==> src/rtl/switch_allocator.sv <==
// Switch allocator for a 5-port router: one round-robin arbiter per output
// column, atomic multicast grants, registered grant/crossbar control, and
// optional per-output downstream credit tracking.
// Optional feature macro: SWITCH_ALLOCATOR_CREDIT_EN (credit counters,
// credit gating of outputs, sticky credit_err). Without it every output is
// always eligible and credit_in is ignored.
// Port indices follow the router.vh direction definitions; fallbacks below
// keep this file self-contained when router.vh is not pulled in first.

`ifndef DIRECTION
  `define DIRECTION 5
`endif
`ifndef DIR_LOCAL
  `define DIR_LOCAL 0
`endif
`ifndef DIR_NW
  `define DIR_NW 1
`endif
`ifndef DIR_NE
  `define DIR_NE 2
`endif
`ifndef DIR_SE
  `define DIR_SE 3
`endif
`ifndef DIR_SW
  `define DIR_SW 4
`endif

module switch_allocator #(
  parameter int CREDIT_DEPTH = 4
) (
  input  logic                                clk,
  input  logic                                rst,
  input  logic [`DIRECTION*`DIRECTION-1:0]    sa_req,
  input  logic [`DIRECTION-1:0]               credit_in,
  output logic [`DIRECTION-1:0]               sa_grant,
  output logic [`DIRECTION*`DIRECTION-1:0]    st_ctrl_out,
  output logic                                credit_err
);

  localparam int N  = `DIRECTION;
  localparam int PW = $clog2(N);

  logic [N-1:0]  req_m [N];    // filtered request rows, req_m[input][output]
  logic [PW-1:0] ptr [N];      // round-robin pointer per output column
  logic [N-1:0]  out_ok;       // output may be arbitrated this cycle
  logic [N-1:0]  win_valid;
  logic [PW-1:0] win [N];      // arbiter winner per output column
  logic [N-1:0]  grant_next;
  logic [N-1:0]  out_used;     // output carries a grant registered this edge

  // Candidate index (base + k) mod N without a divider.
  function automatic logic [PW-1:0] rr_index(input logic [PW-1:0] base, input int k);
    logic [PW:0] s;
    s = {1'b0, base} + (PW+1)'(k);
    return (s >= (PW+1)'(N)) ? PW'(s - (PW+1)'(N)) : PW'(s);
  endfunction

  // Split request rows and drop the illegal LOCAL->LOCAL bit.
  always_comb begin
    for (int i = 0; i < N; i++) req_m[i] = sa_req[i*N +: N];
    req_m[`DIR_LOCAL][`DIR_LOCAL] = 1'b0;
  end

  // Per-output round-robin search from the pointer; inputs granted this cycle sit out.
  // NOTE: every combinational output gets a default before any conditional assignment, so no latch is inferred.
  always_comb begin
    win_valid = '0;
    for (int o = 0; o < N; o++) begin
      win[o] = '0;
      for (int k = 0; k < N; k++) begin
        if (!win_valid[o] && out_ok[o] &&
            req_m[rr_index(ptr[o], k)][o] && !sa_grant[rr_index(ptr[o], k)]) begin
          win_valid[o] = 1'b1;
          win[o]       = rr_index(ptr[o], k);
        end
      end
    end
  end

  // An input is granted only when it wins every output in its mask.
  always_comb begin
    out_used = '0;
    for (int i = 0; i < N; i++) begin
      grant_next[i] = (req_m[i] != '0) && !sa_grant[i];
      for (int o = 0; o < N; o++) begin
        if (req_m[i][o] && !(win_valid[o] && win[o] == PW'(i))) grant_next[i] = 1'b0;
      end
    end
    for (int o = 0; o < N; o++) begin
      for (int i = 0; i < N; i++) begin
        if (grant_next[i] && req_m[i][o]) out_used[o] = 1'b1;
      end
    end
  end

  // Register grants and crossbar control; reset clears them without a clock.
  // NOTE: sequential state uses non-blocking assignments so all registers update from pre-edge values.
  always_ff @(posedge clk or posedge rst) begin
    if (rst) begin
      sa_grant    <= '0;
      st_ctrl_out <= '0;
    end else begin
      sa_grant <= grant_next;
      for (int i = 0; i < N; i++) begin
        st_ctrl_out[i*N +: N] <= grant_next[i] ? req_m[i] : '0;
      end
    end
  end

  // Move a column's pointer past its winner only when that winner was granted.
  always_ff @(posedge clk or posedge rst) begin
    if (rst) begin
      for (int o = 0; o < N; o++) ptr[o] <= PW'(`DIR_LOCAL);
    end else begin
      for (int o = 0; o < N; o++) begin
        if (win_valid[o] && grant_next[win[o]]) begin
          ptr[o] <= (win[o] == PW'(N-1)) ? '0 : win[o] + 1'b1;
        end
      end
    end
  end

`ifdef SWITCH_ALLOCATOR_CREDIT_EN
  localparam int CW = $clog2(CREDIT_DEPTH+1);

  logic [CW-1:0] credit_cnt [N];

  // Outputs with no downstream slot are not arbitrated.
  always_comb begin
    for (int o = 0; o < N; o++) out_ok[o] = (credit_cnt[o] != '0);
  end

  // Credit counters: consume on grant, refill on credit_in, saturate and flag overflow.
  // NOTE: the counter array is reset explicitly because its start value is architectural.
  always_ff @(posedge clk or posedge rst) begin
    if (rst) begin
      for (int o = 0; o < N; o++) credit_cnt[o] <= CW'(CREDIT_DEPTH);
      credit_err <= 1'b0;
    end else begin
      for (int o = 0; o < N; o++) begin
        case ({out_used[o], credit_in[o]})
          2'b10:   credit_cnt[o] <= credit_cnt[o] - 1'b1;
          2'b01: begin
            if (credit_cnt[o] == CW'(CREDIT_DEPTH)) credit_err <= 1'b1;
            else                                     credit_cnt[o] <= credit_cnt[o] + 1'b1;
          end
          default: credit_cnt[o] <= credit_cnt[o];
        endcase
      end
    end
  end
`else
  localparam int unused_credit_depth = CREDIT_DEPTH;
  logic unused_credit_in;

  assign out_ok           = '1;
  assign credit_err       = 1'b0;
  assign unused_credit_in = ^{credit_in, out_used};
`endif

endmodule
==> config.mk <==
export PLATFORM = asap7
export DESIGN_NAME = switch_allocator
export DESIGN_NICKNAME = d
export VERILOG_FILES = /design/src/rtl/switch_allocator.sv
export SDC_FILE = /design/constraint.sdc
export NUM_CORES = 1
export LEC_CHECK = 0
export BUFFER_PORTS_ARGS = -buffer_cell BUFx2_ASAP7_75t_R
export CAP_MARGIN = 0
export CORE_MARGIN = 1.5
export CORE_UTILIZATION = 67
export CORNER = TC
export CTS_CLUSTER_DIAMETER = 5
export DETAILED_ROUTE_END_ITERATION = 8
export GPL_TIMING_DRIVEN = 0
export PLACE_DENSITY_LB_ADDON = 0.15
export SETUP_SLACK_MARGIN = 10.0
export SLEW_MARGIN = 20
export SYNTH_ARGS = -nofsm -noshare
export SYNTH_HDL_FRONTEND = slang
export SYNTH_SLANG_ARGS = --single-unit
export TNS_END_PERCENT = 100
==> constraint.sdc <==
# times in ps, capacitances in fF
create_clock -name clk -period 900 [get_ports clk]
set_clock_uncertainty 5 [all_clocks]
set_input_delay 45 -clock clk [delete_from_list [all_inputs] [get_ports clk]]
set_output_delay 45 -clock clk [all_outputs]
set_load 0.5 [all_outputs]
# ---- After elaboration in Yosys (flattened, before gate mapping)
# Cells that the tools add are included.
dict set report word_totals {
  regBits 45
  inputBits 32
  output_inout_bits 31
  word_cells 612
}
dict set report op_classes {
  n_addsub 50
  magnitude_cmp 80
  n_eq_ne 20
  n_mux 244
  bitwise 25
  reduce_logical 186
}
# cell count
set ops {}
lappend ops {{5-bit binary-select mux with 3-bit select} 25}
lappend ops {{3-bit 2-to-1 mux} 65}
lappend ops {{3-bit by 4-bit less-than comparator with 1-bit output (second input constant)} 30}
lappend ops {{1-bit logical AND} 103}
lappend ops {{4-bit greater-or-equal comparator (second input constant)} 25}
lappend ops {{3-bit inverter with 4-bit output} 25}
lappend ops {{1-bit binary-select mux with 3-bit select} 30}
lappend ops {{1-bit 2-to-1 mux} 89}
lappend ops {{4-bit by 3-bit greater-or-equal comparator with 1-bit output (second input constant)} 20}
lappend ops {{5-bit 2-to-1 mux} 15}
lappend ops {{3-bit subtractor (second input constant)} 25}
lappend ops {{1-bit zero test} 74}
lappend ops {{3-bit by 2-bit adder with 4-bit output (second input constant)} 10}
lappend ops {{4-bit 2-to-1 mux} 10}
lappend ops {{3-bit by 2-bit == test with 1-bit output (second input constant)} 10}
lappend ops {{5-bit nonzero test} 5}
lappend ops {{3-bit by 1-bit adder with 4-bit output (second input constant)} 5}
lappend ops {{3-bit by 3-bit adder with 4-bit output (second input constant)} 5}
lappend ops {{2-bit 2-to-1 mux} 10}
lappend ops {{3-bit by 1-bit adder with 3-bit output (second input constant)} 5}
lappend ops {{3-bit by 1-bit == test with 1-bit output (second input constant)} 5}
lappend ops {{3-bit == test (second input constant)} 5}
lappend ops {{3-bit greater-or-equal comparator (second input constant)} 5}
lappend ops {{3-bit zero test} 4}

# ---- Logic depth before layout (Yosys ltp)
dict set report logic_depth {
  word_depth 36
  ltp_mapped 18
  mapped_depth_nobuf 14
}

# ---- Least setup slack after synthesis
# Ideal clock, no wire load.
dict set report synth_timing {
  path_kind {reg2reg}
  start {reg ptr[3] (netlist name)}
  end {reg ptr[2] (netlist name)}
  setup_time_ps 27.8
  arrival_ps 552.2
  t_required_ps 867.2
  path_slack_ps 315.0
  path_stages_with_launch 17
  path_buffers 2
  synth_period_minus_slack_ps 585.0
  path_cell_list {DFFASRHQNx1 > BUFx6f > XNOR2x1 > OA221x2 > OAI21x1 > OAI21x1 > OR5x1 > AND4x1 > AO31x2 > AO221x1 > OA211x2 > AND3x2 > BUFx6f > OR4x1 > AO21x1 > AND2x2 > OAI22x1}
}
dict set report synth_via {
  elab_chain_cells 33
  elab_cells_between_ends 110
  cone_classes {add/sub: 9; order compare: 5; eq/ne: 4; mux: 52; bitwise: 5; reduce/logical: 35}
}
# item line
set synth_rtl {}
lappend synth_rtl {{from (decl)} 45} ;# logic [PW-1:0] ptr [N];
lappend synth_rtl {{from (signal, indexed assignment)} 118} ;# ptr[o] <= (win[o] == PW'(N-1)) ? '0 : win[o] + 1'b1;
lappend synth_rtl {{parallel branches: the longest is 30 deep, another holds 3-bit by 1-bit adder with 4-bit output} --}
lappend synth_rtl {{1-bit binary-select mux with 3-bit select (*)} 117} ;# if (win_valid[o] && grant_next[win[o]]) begin
lappend synth_rtl {{1-bit 2-to-1 mux (implied by the code) (*)} 117}
lappend synth_rtl {{1-bit logical AND (*)} 117}
# Every way passes the cells marked *. The select of a mux whose other input is x is not followed.
# A chain may end at the register's enable or synchronous reset.

# ---- Worst setup path in the final report
# Same ends and word-level chain as after synthesis.

==> metrics.md <==
| Metric | Value |
|---|---|
| Reg2reg start | `ptr[3]` |
| CTS tree | `built` |
| Synth area leader | `DFFASRHQNx1` |
| GRT Max-Usage Layer | `M2` |
| Initial Utilization | `0.692` |
| DR WL/cell | `2.44 µm` |
| Top_reg_cell synth | `DFFASRHQNx1` |
| CP Capture Type | `flop` |
| Seq cells post-synth | `44` |
| Status | `finished clean` |
| Die H | `between 15 and 20 µm` |
| Inserted Diodes | `0` |
| Core box area | `between 150 and 200 µm²` |
| Initial DRC Count | `369` |
| Critical-path maximum fanout | `7` |
| Final Core Density | `0.756` |
| Min cycle time layout | `~640 ps` |
| Detail Route Antenna Nets | `0` |
| CTS sink count | `44` |
| Min-Delay Startpoint | `sa_req[3]` |
| Share of layout cells above drive strength 1 | `0.339` |
| Post_cts resized | `0` |
| Top cell type's share of synthesized area | `0.159` |
| Critical path's slowest cell | `DFFASRHQNx1` |
| Fillcell total | `roughly 850` |
| GR M4 Demand/Resource | `0.0260` |
| Detailed Routing Iterations Pass 1 | `4` |
| Hold Path Class | `input pin to flop` |
| Clock Latency Late Sink | `59 ps` |
| Asr flop ratio synth | `1.00` |
| Slew at the pin closest to its max-slew limit | `92.3 ps` |
| Clk root buf | `BUFx4` |
| Fmax | `~1600 MHz` |
| Worst setup SP type | `flop` |
| M3 Use GR | `0.272` |
| First-pass GRT wire length | `4200 µm` |
| Max Root-Sink Buffers | `2` |
| CTS buffer count | `5` |
| Register area share after synthesis | `0.159` |
| Unrepaired setup endpoints after global routing | `no` |
| Routability cong. | `0.617` |
| Hpwl dp | `roughly 2100 µm` |
| Nets | `between 1,000 and 1,500` |
| Final Max Tran Viols | `0` |
| Maxcap violations | `0` |
| Crit Path Class | `flop to flop` |
| # setup viols final | `0` |
| Placed inst area | `114 µm²` |
| Row cnt | `45` |
| M2 Use GR | `0.308` |
| Synth Warn # | `1` |
| Pin count of the biggest net entering global routing | `26` |
| Fin. Hold Viols | `0` |
| Synth unique cells | `49` |
| CP cell instances | `INVx1 > OR3x1 > AO32x1 > AO21x2 > OR5x1 > AND4x1 > AO31x2 > AO221x1 > OA211x2 > AND3x2 > BUFx6f > OR4x1 > AO21x1 > AND2x2 > OAI22x1` |
| Cell Area, Synth | `105 µm²` |
| Area Overhead vs Synth | `9.23%` |
| Via density | `8.71` |
| Vias in the first global route | `8,396` |
| Total GRT Usage | `0.130` |
| WL final | `2730 µm` |
| Top-count cell post-synth | `AND2x2` |
| Synth area leaders | `DFFASRHQNx1 (16%), AND2x2 (7.2%), AO21x1 (6.5%)` |
| H-tree levels | `2` |
| Residual DRC count | `0` |
| Crit share post-route | `0.713` |
| IO Pins | `63` |
| Cell count after synthesis | `between 900 and 1,000` |
| DIE AREA | `around 240 µm²` |
| R2r setup slk | `about 260 ps` |
| Clk slew on worst S/H paths | `25 ps` |
| Grt ovf | `0` |
| Commonest cells in the netlist | `AND2x2 (86), AO21x1 (78), INVx1 (75), AND3x1 (74), NAND2x1 (71)` |
| Max stage delay on crit path | `approximately 86 ps` |
| Critical Path Start | `ptr[3]` |
| Syn Area/Cell | `approximately 0.11 µm²` |
| CP arrival | `roughly 680 ps` |
| WHS | `1.94 ps` |
| Relative slew slack | `0.711` |
| Final TNS setup | `0 ps` |
| Routed vias | `9,737` |
| Die X | `15.5 µm` |
| Finished Cell Area | `115 µm²` |
| I/O Buffers | `53` |
| CP required | `approximately 930 ps` |
cell families after synthesis:
kind of cell | share of synthesized area
other | 0.000834
DFF | 0.159
xor gates and xnor gates | 0.0185
AOI/OAI and AO/OA | 0.353
adders and majority gates | 0.00375
and+or+nand+nor | 0.375
buffers and inverters | 0.0896
what timing repair did:
action | 4_1_cts | 5_1_grt
setup buffers | 0 | 0
hold endpoints to repair | 15 | 0
hold buffers | 1 | 0
metal layers:
metal,vias to the layer above,wire [µm]
M1,3554,-
M4,93,428
M5,4,57
M3,1007,1360
M7,-,0
M2,5077,884
M6,2,0
placed cells by master (no fill, tap or decap), types with 23 or more instances in the layout:
master and n:
AOI21x1 25, OAI21x1 23, OR4x1 25, OA21x2 26, AND2x2 86, NOR2x1 37
NAND2x1 71, INVx1 74, TIEHIx1 44, BUFx2 99, AND3x1 74, OR3x1 39
AO21x1 78, AND4x1 37, DFFASRHQNx1 44
area by class of cell:
type | count | area, µm² | area share
plain buffers | 70 | 5.83 | 0.0509
inverters | 80 | 3.59 | 0.0313
repair buffers | 55 | 4.26 | 0.0371
tie cells | 46 | 2.01 | 0.0176
clock buffers | 7 | 0.787 | 0.00687
clock inverters | 1 | 0.0729 | 0.000636
flip-flops and latches | 44 | 16.7 | 0.146
multi-input cells | 725 | 78.8 | 0.687
well taps | 90 | 2.62 | 0.0229
worst paths after layout:
| check | endpoint | cells past startpoint |
|---|---|---|
| min in group asynchronous | ptr[3] | 3 |
| max | ptr[2] | 15 |
| max in group asynchronous | ptr[0] | 4 |
| min reg2reg | ptr[4] | 3 |
| max reg2reg | ptr[2] | 15 |
| min | st_ctrl_out[3] | 2 |
stage by stage:
| stage | cells | setup slack, ps |
|---|---|---|
| 2_1_floorplan | 965 | 315 |
| 3_3_place_gp | 1108 | 272 |
| 3_5_place_dp | 1109 | 271 |
| 4_1_cts | 1118 | 269 |
| 5_1_grt | 1118 | 251 |
| 6_report | 1118 | 258 |
critical path, delay by kind of cell (launching register included):
| family | cells | cell delay (ps) |
|---|---|---|
| AOI/OAI and AO/OA | 7 | 230 |
| buffers and inverters | 2 | 55 |
| DFF | 1 | 86 |
| and+or+nand+nor | 6 | 240 |
sequential cells by signal (all words and copies together), names as in the netlist:
signal,cells
st_ctrl_out,24
ptr,15
sa_grant,5
Power is left out: the tool's default activity adds up to more than one toggle a clock period on the data nets, which glitch-free logic cannot reach.
